### src/rtl/scc_pkg.sv
// Shared types and constants for the instruction-memory arbiter.
package scc_pkg;

    // FSM state: records who owned the most recent grant.
    typedef enum logic [1:0] {
        ST_IDLE  = 2'd0,
        ST_FETCH = 2'd1,
        ST_LOAD  = 2'd2
    } arb_state_e;

    // Owner of the read response due back from memory next cycle.
    typedef enum logic [1:0] {
        RSP_NONE  = 2'd0,
        RSP_FETCH = 2'd1,
        RSP_LOAD  = 2'd2
    } rsp_tag_e;

    // Instruction returned for a rejected fetch.
    localparam logic [31:0] NOP_INSN = 32'hC800_0000;

    // Bit positions of the two requesters in request/grant vectors.
    localparam int REQ_F = 0;
    localparam int REQ_L = 1;

    // A fetch must be word aligned and fall inside the 2^(aw+2)-byte memory.
    function automatic logic fetch_addr_bad(input logic [31:0] addr, input int aw);
        return (addr[1:0] != 2'b00) || ((addr >> (aw + 2)) != 32'd0);
    endfunction

endpackage

### src/rtl/rr_arb2.sv
// Two-requester round-robin arbiter. The pointer is advanced from the grant
// the parent actually issued, so overrides made outside this block still
// count towards fairness.
module rr_arb2
    import scc_pkg::*;
(
    input  logic       clk,
    input  logic       rst,
    input  logic [1:0] req_i,
    input  logic [1:0] won_i,
    output logic [1:0] gnt_o
);

    // 1: the loader wins the next tie; 0: fetch wins the next tie.
    logic pri_l_q;
    logic pri_l_d;

    // A lone requester wins outright; a tie goes to whoever was not served last.
    always_comb begin
        gnt_o = req_i;
        if (req_i == 2'b11) begin
            gnt_o        = 2'b00;
            gnt_o[REQ_L] = pri_l_q;
            gnt_o[REQ_F] = ~pri_l_q;
        end
    end

    // Hand priority to the requester that was not granted this cycle.
    always_comb begin
        pri_l_d = pri_l_q;
        if (won_i[REQ_F]) begin
            pri_l_d = 1'b1;
        end else if (won_i[REQ_L]) begin
            pri_l_d = 1'b0;
        end
    end

    // Pointer register; after reset the loader wins the first tie.
    always_ff @(posedge clk) begin
        if (rst) begin
            pri_l_q <= 1'b1;
        end else begin
            pri_l_q <= pri_l_d;
        end
    end

endmodule

### src/rtl/imem_arbiter.sv
// Instruction-memory arbiter: shares one single-port synchronous SRAM between
// the instruction fetch unit and a loader. The loader can lock the memory for
// bursts, but fetch is never denied for more than STARVE_MAX cycles in a row.
module imem_arbiter
    import scc_pkg::*;
#(
    parameter int AW         = 10,
    parameter int STARVE_MAX = 4
) (
    input  logic          clk,
    input  logic          rst,
    // fetch side
    input  logic          f_req,
    input  logic [31:0]   f_addr,
    output logic          f_gnt,
    output logic          f_rvalid,
    output logic [31:0]   f_rdata,
    output logic          f_err,
    // loader side
    input  logic          l_req,
    input  logic          l_we,
    input  logic          l_lock,
    input  logic [31:0]   l_addr,
    input  logic [31:0]   l_wdata,
    output logic          l_gnt,
    output logic          l_rvalid,
    output logic [31:0]   l_rdata,
    // memory side
    output logic          mem_en,
    output logic          mem_we,
    output logic [AW-1:0] mem_addr,
    output logic [31:0]   mem_wdata,
    input  logic [31:0]   mem_rdata
);

    localparam int            CW         = $clog2(STARVE_MAX + 1);
    localparam logic [CW-1:0] STARVE_LIM = CW'(STARVE_MAX);

    arb_state_e    state_q, state_d;
    rsp_tag_e      tag_q, tag_d;
    logic          ferr_q, ferr_d;
    logic [CW-1:0] starve_q, starve_d;
    logic [31:0]   fhold_q;
    logic [31:0]   lhold_q;

    logic          f_bad;
    logic          lock_mode;
    logic          starved;
    logic [1:0]    rr_req;
    logic [1:0]    rr_gnt;
    logic [1:0]    win;
    logic          f_win;

    // Loader byte-offset and high address bits are ignored by design.
    logic unused_laddr;
    assign unused_laddr = ^{l_addr[31:AW+2], l_addr[1:0]};

    assign f_bad     = fetch_addr_bad(f_addr, AW);
    assign lock_mode = (state_q == ST_LOAD) && l_lock;
    assign starved   = (starve_q >= STARVE_LIM);
    assign rr_req    = rst ? 2'b00 : {l_req, f_req};

    rr_arb2 u_rr (
        .clk   (clk),
        .rst   (rst),
        .req_i (rr_req),
        .won_i (win),
        .gnt_o (rr_gnt)
    );

    // Pick the winner: a locked loader keeps the memory unless fetch has
    // been starved long enough; otherwise plain round-robin.
    always_comb begin
        win = 2'b00;
        if (rst) begin
            win = 2'b00;
        end else if (lock_mode) begin
            if (f_req && starved) begin
                win[REQ_F] = 1'b1;
            end else if (l_req) begin
                win[REQ_L] = 1'b1;
            end else if (f_req) begin
                win[REQ_F] = 1'b1;
            end
        end else begin
            win = rr_gnt;
        end
    end

    // A bad fetch wins arbitration (for fairness) but never reaches memory.
    assign f_win     = win[REQ_F];
    assign f_gnt     = f_win && !f_bad;
    assign l_gnt     = win[REQ_L];
    assign mem_en    = f_gnt || l_gnt;
    assign mem_we    = l_gnt && l_we;
    assign mem_addr  = l_gnt ? l_addr[AW+1:2] : f_addr[AW+1:2];
    assign mem_wdata = l_gnt ? l_wdata : 32'd0;

    // Count consecutive cycles in which a pending fetch was turned away.
    always_comb begin
        starve_d = starve_q;
        if (!f_req || f_win) begin
            starve_d = '0;
        end else if (!starved) begin
            starve_d = starve_q + 1'b1;
        end
    end

    // Owner tracking: a locked loader keeps LOAD across idle cycles.
    always_comb begin
        state_d = state_q;
        if (f_win) begin
            state_d = ST_FETCH;
        end else if (l_gnt) begin
            state_d = ST_LOAD;
        end else if (state_q == ST_LOAD && l_lock) begin
            state_d = ST_LOAD;
        end else begin
            state_d = ST_IDLE;
        end
    end

    // Tag next cycle's read data with its owner; loader writes return nothing.
    always_comb begin
        tag_d  = RSP_NONE;
        ferr_d = 1'b0;
        if (f_win) begin
            tag_d  = RSP_FETCH;
            ferr_d = f_bad;
        end else if (l_gnt && !l_we) begin
            tag_d = RSP_LOAD;
        end
    end

    // Responses are gated by rst so an access issued just before reset is
    // dropped and every output shows its reset value during reset.
    always_comb begin
        f_rvalid = !rst && (tag_q == RSP_FETCH);
        f_err    = f_rvalid && ferr_q;
        l_rvalid = !rst && (tag_q == RSP_LOAD);
        f_rdata  = fhold_q;
        l_rdata  = lhold_q;
        if (rst) begin
            f_rdata = 32'd0;
            l_rdata = 32'd0;
        end else begin
            if (f_rvalid) begin
                f_rdata = ferr_q ? NOP_INSN : mem_rdata;
            end
            if (l_rvalid) begin
                l_rdata = mem_rdata;
            end
        end
    end

    // FSM, starve counter, response tag and read-data hold registers.
    always_ff @(posedge clk) begin
        if (rst) begin
            state_q  <= ST_IDLE;
            tag_q    <= RSP_NONE;
            ferr_q   <= 1'b0;
            starve_q <= '0;
            fhold_q  <= 32'd0;
            lhold_q  <= 32'd0;
        end else begin
            state_q  <= state_d;
            tag_q    <= tag_d;
            ferr_q   <= ferr_d;
            starve_q <= starve_d;
            fhold_q  <= f_rdata;
            lhold_q  <= l_rdata;
        end
    end

endmodule
### config.mk
export PLATFORM = ihp-sg13g2
export DESIGN_NAME = imem_arbiter
export DESIGN_NICKNAME = d
export VERILOG_FILES = /design/src/rtl/scc_pkg.sv /design/src/rtl/rr_arb2.sv /design/src/rtl/imem_arbiter.sv
export SDC_FILE = /design/constraint.sdc
export NUM_CORES = 1
export LEC_CHECK = 0
export ABC_AREA = 1
export BUFFER_PORTS_ARGS = -buffer_cell sg13g2_buf_2
export CELL_PAD_IN_SITES_DETAIL_PLACEMENT = 1
export CELL_PAD_IN_SITES_GLOBAL_PLACEMENT = 2
export CORE_MARGIN = 25
export CORE_UTILIZATION = 26
export DETAILED_ROUTE_END_ITERATION = 8
export PLACE_DENSITY = 0.78
export SYNTH_ARGS = -nofsm -noshare
export SYNTH_HDL_FRONTEND = slang
export SYNTH_SLANG_ARGS = --single-unit
### constraint.sdc
create_clock -name clk -period 1.2 [get_ports clk]
set_clock_uncertainty 0.2 [all_clocks]
set_input_delay 0.12 -clock clk [delete_from_list [all_inputs] [get_ports clk]]
set_output_delay 0.12 -clock clk [all_outputs]
set_load 0.05 [all_outputs]
======== After elaboration in Yosys (flattened, before gate mapping) ========
Cells that the tools add are included.
storage, ports and cells
  word-level logic and storage cells ...... 58
  bits in registers ....................... 73
  input port bits ......................... 134
  output and inout bits ................... 113
operators by class
  $lt $le $gt $ge ......................... 1
  bitwise gates (word level) .............. 2
  eq/ne operators ......................... 4
  reductions and logical operators ........ 20
  muxes and demuxes ....................... 21
  $add $sub $neg .......................... 1
operator list
  kind                 number
  $mux 32              6
  $reduce_bool 32->1   1
  $mux 2               7
  $mux 10              1
  $logic_and 1x1->1    8
  $mux 1               7
  $eq 2x2->1 const B   3
  $reduce_or 2->1      3
  $logic_not 1->1      4
  $add 3x1->3 const B  1
  $ge 3x3->1 const B   1
  $logic_or 1x1->1     3
  $eq 2x1->1 const B   1
  $not 1->1            2
  $reduce_bool 2->1    1

======== Depth between registers and ports, before layout ========
Gate-level depths: netlist of run 1.
  word-level depth ........................ 8
  depth in mapped cells ................... 10
  depth with buffers taken out ............ 9

======== Hierarchy ========
A second synthesis of run 1 with hierarchy kept.
unflattened totals
  cell total of the unflattened synthesis .. 506
  area total of the unflattened synthesis .. 7417.3 µm²
modules (own cells, without submodules)
  module        area an instance (µm²)  cells each  instances
  imem_arbiter  7275.7                  495         1
  rr_arb2       141.5                   11          1

======== Worst setup path after synthesis of run 1 ========
OpenSTA, ideal clock, no wires.
  kind .................................... register -> output
  start point ............................. register state_q[0]
  end point ............................... output mem_addr[4]
  path slack .............................. -0.216 ns
  stages on the path, launching flop included .. 10
  data arrival time ....................... 1.096 ns
  required time ........................... 0.880 ns
  cell sequence ........................... dfrbpq_1 -> inv_4 -> nor2b_2 -> nand2_2 -> nand2_2 -> nor2b_2 -> nand2_2 -> buf_8 -> buf_16 -> o21ai_1
between the ends
  word-level cells in the longest chain between the ends .. 5
ends and longest elaborated chain
  element                 line                 source
  start, declared         imem_arbiter.sv:39   arb_state_e state_q, state_d;
  start signal, assigned  imem_arbiter.sv:166  state_q <= state_d;
  $eq 2x2->1              imem_arbiter.sv:59   assign lock_mode = (state_q == ST_LOAD) && l_lock;
  $logic_and 1x1->1       imem_arbiter.sv:59
  $mux 2                  imem_arbiter.sv:77   end else if (lock_mode) begin
  $mux 2                  imem_arbiter.sv:75   if (rst) begin
  $mux 10                 imem_arbiter.sv:96   assign mem_addr = l_gnt ? l_addr[AW+1:2] : f_addr[AW+1:2];
  end, declared           imem_arbiter.sv:31   output logic [AW-1:0] mem_addr,
Every way passes these cells.

==> results of run 1 <==
cell usage after synthesis, types with 3 or more instances:
library cell / instances
buf_2: 12
dfrbpq_1: 72
o21ai_1: 110
buf_8: 7
a21oi_1: 65
nand2_2: 3
nand2_1: 24
nand3_1: 31
nor2_1: 22
inv_1: 81
nor2b_1: 38
buf_1: 13
cells by family (layout without fill, tap and decap cells):
family                 count (synthesis)  after routing  synth area share
buffers and inverters                117            600             0.129
other                                  1             72           0.00102
flip-flops                            72             72             0.496
AND/OR/NAND/NOR                      123            123             0.147
XOR/XNOR                               2              2           0.00408
AO/OA/AOI/OAI                        175            175             0.223
routing by layer:
layer / global-route usage / wire length [µm] / vias to the layer above
Metal5: 0 / 0 / -
Metal3: 0.127 / 12600 / 72
Metal1: - / - / 2674
Metal4: 0.000573 / 409 / 0
Metal2: 0.231 / 17200 / 2428
final cells by class:
cell class                      count  area, µm²  area share
Tie cell                           72        523      0.0342
Clock buffer                       24        800      0.0524
Inverter                           83        477      0.0312
Multi-Input combinational cell    300       3050       0.200
Clock inverter                      8       43.5     0.00285
Timing Repair Buffer              485       6850       0.448
Sequential cell                    72       3530       0.231
flip-flops by register name (all words and copies together), names as in the netlist:
name          flops
lhold_q          32
state_q           2
ferr_q            1
tag_q             1
starve_q          3
fhold_q          32
u_rr.pri_l_q      1
per-stage QoR:
| step | worst slack, ps | hold WS [ps] | TNS [ps] | area [µm²] | instances |
|---|---|---|---|---|---|
| floorplan | -214 | -24.1 | -4000 | 8090 | 561 |
| global route | -562 | -104 | -65320 | 15300 | 1044 |
| CTS | -453 | -134 | -48270 | 15100 | 1047 |
| detailed placement | -192 | 50.4 | -14660 | 10700 | 880 |
| finish | -454 | -102 | -47800 | 15300 | 1044 |
| global placement | -171 | 45.9 | -10480 | 10700 | 880 |
worst paths after layout:
| check | to | cells past startpoint |
|---|---|---|
| worst max-delay path | f_rdata[30] | 11 |
| worst min register to register | fhold_q[10] | 2 |
| worst max register to register | lhold_q[20] | 15 |
| worst min-delay path | fhold_q[4] | 4 |
worst reg2reg max path, stage delays in order, from the launching register on:
cell	delay, ps
dfrbpq_2	190
inv_4	40
buf_1	70
nand2_2	90
buf_2	110
buf_8	90
buf_16	80
o21ai_1	140
buf_1	110
buf_1	60
buf_1	60
buf_1	60
buf_1	60
buf_1	60
buf_1	60
a21oi_1	30
power breakdown:
group          switching (µW)  internal [µW]  total [µW]
registers                19.9           3370        3390
clock network             907           2080        2990
logic                     794            803        1600
total                    1720           6260        7980
what timing repair did:
item | 4_1_cts | 5_1_grt
gates resized for setup | 286 | 49
setup buffers | 145 | 73
pin swaps | 33 | 44
setup endpoints to repair | 166 | 182
endpoints found under the hold margin | 57 | 13
gates cloned | 0 | 0
==> flow_metrics.tcl, run 1 <==
set metrics [dict create \
    outcome "complete, but fails checks" \
    violations "negative hold slack, max-fanout violations, negative setup slack" \
    dp_hpwl_mm 20.8 \
    ant_nets 0 \
    cp_slowest_cell "dfrbpq_2" \
    vias_per_cell 4.96 \
    timing.final.crit_share 1.38 \
    whs_ps -102 \
    drt_iter0_drc 232 \
    tritoncts "done" \
    ir_drop_mv 7.08 \
    layout-drive-gt1-share 0.415 \
    worst_slack_ps -454 \
    cts.sinks 72 \
    area_growth_syn_to_layout_pct 115 \
    vias 5174 \
    port-buffer-count 224 \
    dieHeight_um 215 \
    tightest_slew_ps 195 \
    max_slew_margin 0.922 \
    cp.required_ps 880 \
    fill_cells 1814 \
    core_area_mm2 0.0268 \
    layout_common_cells "149 x buf_1, 149 x buf_2, 110 x o21ai_1" \
    fin_crit_ps 1650 \
    initial_core_util 0.266 \
    final-setup-viol-count 155 \
    grt_pass1_wl_mm 44.1 \
    die_area_mm2 0.0464 \
    drtPass1Iterations 5 \
    total_power_uw 7980 \
    clk_pin_slew_worst_paths_ps 30 \
    drc_errors 0 \
    grt.total_usage 0.0866 \
    cpLargestDelayFamily "buffers and inverters" \
    synthTopCellsByArea "dfrbpq_1 50%, o21ai_1 14%, a21oi_1 8.3%" \
    synth_top_cell_by_area "dfrbpq_1" \
    insertion_delay_ps 290 \
    synth_cells 490 \
    power_leakage_uw 0.781 \
    synth_area_mm2 0.00712 \
    hold_viol_final 13 \
    fmax_mhz 604 \
    critPathLaunch "state_q[0]" \
    finalCoreUtilization 0.571 \
    die_w_um 215 \
    endpoint_kind "output port" \
    taps 0 \
    root_buffer "buf_8" \
    antenna_found_initial 0 \
    gp_congestion 0.626 \
    rrSetupSlack_ps -430 \
    wl_per_cell_um 28.9 \
    criticalPathCategory "flip-flop to output port" \
    final_nets 1165 \
    worstPathArrival_ps 1330 \
    ys.flop_type "dfrbpq_1" \
    r2r_start "state_q[0]" \
    path_max_fanout 8 \
    cpPeakStageDelay_ps 190 \
    hp-start "mem_rdata[4]" \
    overflow 0 \
    htree_num_levels 4 \
    synth.top_cell.area_share 0.496 \
    ys_seq_area_frac 0.496 \
    grt_max_degree 17 \
    drt_wl_total_mm 30.2 \
    antenna_cells 0 \
    grt_pass1_vias 5620 \
    rows 43 \
    drv_fanout 1 \
    postCtsHoldBufs 24 \
    max-cap-violations 0 \
    rsz0062_at_grt "true" \
    hp-class "primary input to flip-flop" \
    drv_slew 0 \
    crit_chain "inv_4, nor2_2, inv_2, nor2_2, buf_2, buf_8, buf_8, buf_1, o21ai_1, o21ai_1, buf_4" \
    worstSetupStartpointType "flip-flop" \
    num_io_pins 247 \
    cp.buffers_inverters 7 \
    max-clock-path-buffers 2 \
    synth.distinct_cells 21 \
    ys_warn_count 1 \
    ys_ff_latch 72 \
    syn_avg_cell_area_um2 14.5 \
    cts_buffers 17 \
    power.density_mw_per_mm2 522 \
]
No activity file was read; power rests on OpenSTA's default activity.
==> run 2, diff against run 1 <==
Settings changed: CELL_PAD_IN_SITES_DETAIL_PLACEMENT 1 to 2.
==> run 2 against run 1 <==
  * Die area did not move
  * Final cell count decreased by 2.9%
  * Largest cell class unchanged
  * The run still ends with negative hold slack, max-fanout violations, negative setup slack unresolved
  * Hold slack better by 13 ps
  * Sequential share of layout area is 0.11 points lower
  * Critical path type unchanged
  * Count of clock-buffer cells in the layout is the same
  * Setup slack lost 140 ps
  * Combinational power is 6% higher
  * Register-to-register slack worse by 30 ps
  * Critical path depth is 1 lower
  * Non-clock buffer count is 30 lower
  * Sequential cell count unchanged
  * Core utilization increased by 0.29 points
==> flow_metrics.tcl, run 2 (same netlist as run 1, synthesis figures left out) <==
set metrics [dict create \
    grt_pass1_wl_mm 53.8 \
    violations "negative hold slack, max-fanout violations, negative setup slack" \
    power_leakage_uw 0.884 \
    timing.final.crit_share 1.50 \
    tightest_slew_ps 205 \
    dp_hpwl_mm 22.5 \
    antenna_found_initial 0 \
    worst_slack_ps -598 \
    die_area_mm2 0.0464 \
    max-cap-violations 0 \
    num_io_pins 247 \
    fin_crit_ps 1800 \
    worstSetupStartpointType "flip-flop" \
    drc_errors 0 \
    hp-start "mem_rdata[17]" \
    cts.sinks 72 \
    tns_ps -62870 \
    layout-drive-gt1-share 0.470 \
    worstPathArrival_ps 1480 \
    outcome "complete, but fails checks" \
    gp_congestion 0.626 \
    tritoncts "done" \
    insertion_delay_ps 300 \
    criticalPathCategory "flip-flop to output port" \
    multiInputGateArea_mm2 0.00319 \
    final_common_cell "buf_2" \
    max-clock-path-buffers 2 \
    drv_slew 0 \
    rsz0062_at_grt "true" \
    vias 5468 \
    final-setup-viol-count 184 \
    ant_nets 0 \
    critPathLaunch "state_q[0]" \
    regArea_mm2 0.00353 \
    wl_per_cell_um 38.6 \
    area_growth_syn_to_layout_pct 116 \
    initial_core_util 0.266 \
    r2r_start "state_q[0]" \
    vias_per_cell 5.39 \
    die_w_um 215 \
    clk_pin_slew_worst_paths_ps 30 \
    drtPass1Iterations 4 \
    drt_iter0_drc 348 \
    port-buffer-count 224 \
    postCtsHoldBufs 23 \
    grt.total_usage 0.108 \
    wl_metal2_mm 22.1 \
    final_nets 1135 \
    grt_max_degree 17 \
    wl_metal4_mm 1.55 \
    drv_fanout 1 \
    root_buffer "buf_8" \
    place_area_mm2 0.0107 \
    top_regs "fhold_q: 32 flops, lhold_q: 32 flops, starve_q: 3 flops" \
    stdcell_count 1014 \
    antenna_cells 0 \
    cp.required_ps 880 \
    rows 43 \
    path_max_fanout 8 \
    hold_viol_final 19 \
    core_area_mm2 0.0268 \
    wl_metal3_mm 15.5 \
    drt_wl_total_mm 39.1 \
    worstRegToRegCells 16 \
    max_slew_margin 0.918 \
    dpl.cell_count 880 \
    hp-class "primary input to flip-flop" \
    endpoint_kind "output port" \
    power.density_mw_per_mm2 531 \
    grt_pass1_vias 6140 \
    htree_num_levels 4 \
    fmax_mhz 556 \
    cts_buffers 17 \
    dieHeight_um 215 \
    layout_common_cells "161 x buf_2, 110 x o21ai_1, 102 x buf_1" \
    whs_path_depth 4 \
    overflow 0 \
    dp_slack_ps -211 \
    whs_ps -88.7 \
    taps 0 \
    fill_cells 1592 \
    ir_drop_mv 14.0 \
    final_area_mm2 0.0153 \
]
==> run 2: cell count changes in the layout (fill, tap and decap cells not counted) <==
cell	delta
buf_8	+1
a21oi_2	+25
buf_1	-47
dfrbpq_1	-1
buf_2	+12
dfrbpq_2	+1
dlygate4sd3_1	-1
buf_16	+3
buf_4	+2
a21oi_1	-25
==> run 2: metrics by stage <==
stage                     power (µW)  utilization
final                           8160        0.574
after global routing            8380        0.574
after CTS                       7870        0.547
after detailed placement        4500        0.402
after global placement          4450        0.402
after floorplan                 4090            -
==> run 2: metal layers <==
metal	up-vias	GRT usage	part of all wire
Metal5	-	0	0
Metal2	2720	0.291	0.56
Metal3	133	0.151	0.40
Metal4	0	0.00592	0.040
Metal1	2615	-	-
==> run 2: repair_timing <==
action                     in CTS  in global routing
setup endpoints to repair     167                185
pin swaps                      31                 44
setup buffers                 146                 60
hold endpoints to repair       58                 15
resized for setup             247                138
==> run 2: layout make-up <==
cell class / instances / share of cell area
multi-input combinational: 300 / 0.208
tie: 72 / 0.0340
inverter: 83 / 0.0311
timing repair buffer: 455 / 0.442
clock inverter: 8 / 0.00284
clock buffer: 24 / 0.0521
sequential: 72 / 0.230
==> run 2: worst paths after layout <==
path / endpoint / slack (ps)
max: mem_addr[3] / -600
max reg2reg: lhold_q[20] / -460
min: fhold_q[17] / -90
min reg2reg: lhold_q[28] / 120
==> run 2: report_power, final <==
group / internal (µW) / switching [µW] / total, µW
Sequential: 3370 / 29.4 / 3400
Combinational: 813 / 874 / 1690
Clock: 2080 / 981 / 3060
Total: 6270 / 1880 / 8160
==> run 2: critical path, stage by stage, from the launching register on <==
cell	delay, ps
dfrbpq_2	190
inv_4	40
buf_1	70
nand3_1	90
nand2_2	50
nor2b_2	140
nand2_2	80
buf_8	130
buf_16	90
o21ai_1	120
buf_4	170
==> run 3, diff against run 2 <==
Clock period 1.2 ns to 1.78 ns, I/O delays scaled along.
==> run 3 against run 2 <==
  * The run ends with max-fanout violations unresolved
  * Sequential cell count unchanged
  * Core utilization down 13 points
  * Hold slack gained 120 ps
  * Count of clock-buffer cells in the layout fell by 7
  * Critical path type unchanged
  * Critical endpoint is now mem_addr[7]
==> flow_metrics.tcl, run 3 (same netlist as run 1, synthesis figures left out) <==
set metrics [dict create \
    cpPeakStageDelay_ps 190 \
    die_w_um 215 \
    initial_core_util 0.266 \
    tritoncts "done" \
    hp-start "rst" \
    criticalPathCategory "flip-flop to output port" \
    vias_per_cell 4.96 \
    dp_hpwl_mm 20.7 \
    drv_slew 0 \
    worstRegToRegCells 8 \
    grt_max_degree 17 \
    pwr-share-comb 0.153 \
    r2r_start "state_q[0]" \
    htree_num_levels 4 \
    antenna_cells 0 \
    stdcell_count 886 \
    p_sw_frac 0.209 \
    grt_pass1_wl_mm 38.1 \
    top_regs "fhold_q: 32 flops, lhold_q: 32 flops, starve_q: 3 flops" \
    drv_fanout 1 \
    final-setup-viol-count 0 \
    worstPathArrival_ps 1350 \
    taps 0 \
    regArea_mm2 0.00353 \
    fin_crit_ps 1730 \
    core_area_mm2 0.0268 \
    outcome "complete, but fails checks" \
    power_leakage_uw 1.01 \
    multiInputGateArea_mm2 0.00273 \
    antenna_found_initial 0 \
    final_nets 1014 \
    finalCoreUtilization 0.441 \
    root_buffer "buf_8" \
    violations "max-fanout violations" \
    port-buffer-count 224 \
    crit_chain "inv_4, nand3_1, nand2_1, nor2b_2, nand2_2, buf_8, buf_2, o21ai_1, buf_4" \
    path_max_fanout 7 \
    num_io_pins 247 \
    wl_per_cell_um 31.1 \
    gp_congestion 0.641 \
    dieHeight_um 215 \
    ant_nets 0 \
    cp.required_ps 1400 \
    die_area_mm2 0.0464 \
    ir_drop_mv 18.2 \
    p_switching_uw 1040 \
    p_clk_frac 0.386 \
    cp_slowest_cell "dfrbpq_2" \
    grt.total_usage 0.0751 \
    layout_common_cells "195 x buf_2, 110 x o21ai_1, 86 x inv_1" \
    endpoint_kind "output port" \
    hold_viol_final 0 \
    insertion_delay_ps 290 \
    power.density_mw_per_mm2 422 \
    r2r_end "state_q[1]" \
    seq_power_share 0.460 \
    drt_wl_total_mm 27.5 \
    area_growth_syn_to_layout_pct 65.7 \
    max_slew_margin 0.923 \
    fmax_mhz 578 \
    cts_buffers 17 \
    grt_pass1_vias 4911 \
    worstSetupStartpointType "flip-flop" \
    max-cap-violations 0 \
    final_common_cell "buf_2" \
    tns_ps 0 \
    cts.sinks 72 \
    overflow 0 \
    timing.final.crit_share 0.972 \
    hp-class "primary input to flip-flop" \
    whs_path_depth 4 \
    layout-drive-gt1-share 0.342 \
    max-clock-path-buffers 2 \
    clk_pin_slew_worst_paths_ps 30 \
    p_int_uw 3930 \
    rsz0062_at_grt "true" \
    vias 4397 \
    tightest_slew_ps 194 \
    rrSetupSlack_ps 360 \
    fill_cells 1797 \
    rows 43 \
    min_to "lhold_q[23]" \
    drc_errors 0 \
    drtPass1Iterations 4 \
    dpl.cell_count 808 \
    drt_iter0_drc 188 \
]
-- run 3: cell count changes in the layout (fill, tap and decap cells not counted), moves of 14 or more --
cell | before | now
a21oi_1 | 3 | 64
buf_16 | 44 | 16
dlygate4sd3_1 | 23 | 37
nor2b_1 | 4 | 24
buf_4 | 55 | 39
nor2b_2 | 36 | 16
buf_8 | 94 | 23
buf_1 | 102 | 41
a21oi_2 | 62 | 1
buf_2 | 161 | 195
-- run 3: area by class of cell --
type                    count  share of cell area
tie cells                  72              0.0443
multi-input cells         300               0.231
inverters                  83              0.0394
clock buffers              17              0.0635
repair buffers            334               0.318
flip-flops and latches     72               0.299
clock inverters             8             0.00369
-- run 3: worst max path at each step --
stage               start  cells past startpoint             to
2_1_floorplan  state_q[0]                      9    mem_addr[4]
4_1_cts        state_q[0]                      8    f_rdata[22]
3_5_place_dp       l_lock                      9  mem_wdata[13]
6_report       state_q[0]                      9    mem_addr[7]
5_1_grt        state_q[0]                      9    mem_addr[6]
3_3_place_gp          rst                      7    f_rdata[22]
-- run 3: power by group through the flow --
stage	clock network (µW)	logic, µW	registers [µW]
6_report	1920	763	2290
5_1_grt	2030	816	2290
4_1_cts	1970	697	2290
3_5_place_dp	0	630	2310
3_3_place_gp	0	612	2300
2_1_floorplan	0	397	2300
-- run 3: through the flow --
step | hold slack [ps] | total power [µW] | area [µm²] | setup slack (ps)
after floorplan | 33.9 | 2700 | 7630 | 306
after global placement | 78.2 | 2920 | 9690 | 214
after detailed placement | 90.0 | 2940 | 9690 | 125
after CTS | 31.4 | 4950 | 11300 | -22.2
after global routing | 56.5 | 5140 | 11800 | -71.1
final | 32.7 | 4970 | 11800 | 49.5
-- run 3: timing repair --
action,4_1_cts,5_1_grt
setup endpoints to repair,41,82
setup buffers,8,9
hold buffers,37,0
gates resized for setup,24,86
pin swaps,5,7
endpoints found under the hold margin,71,0
-- run 3: layer usage --
layer   vias to the layer above  global-route usage  routed length (µm)
Metal1                     2359                   -                   -
Metal2                     2004               0.178               14500
Metal3                       34               0.127               12900
Metal4                        0            0.000286                 205
Metal5                        -                   0                   0
-- run 3: worst max-delay path, delay by kind of cell (launching register included) --
family	cells	cell delay, ps
AOI/OAI and AO/OA	1	120
buffers and inverters	4	410
DFF	1	190
and+or+nand+nor	4	350
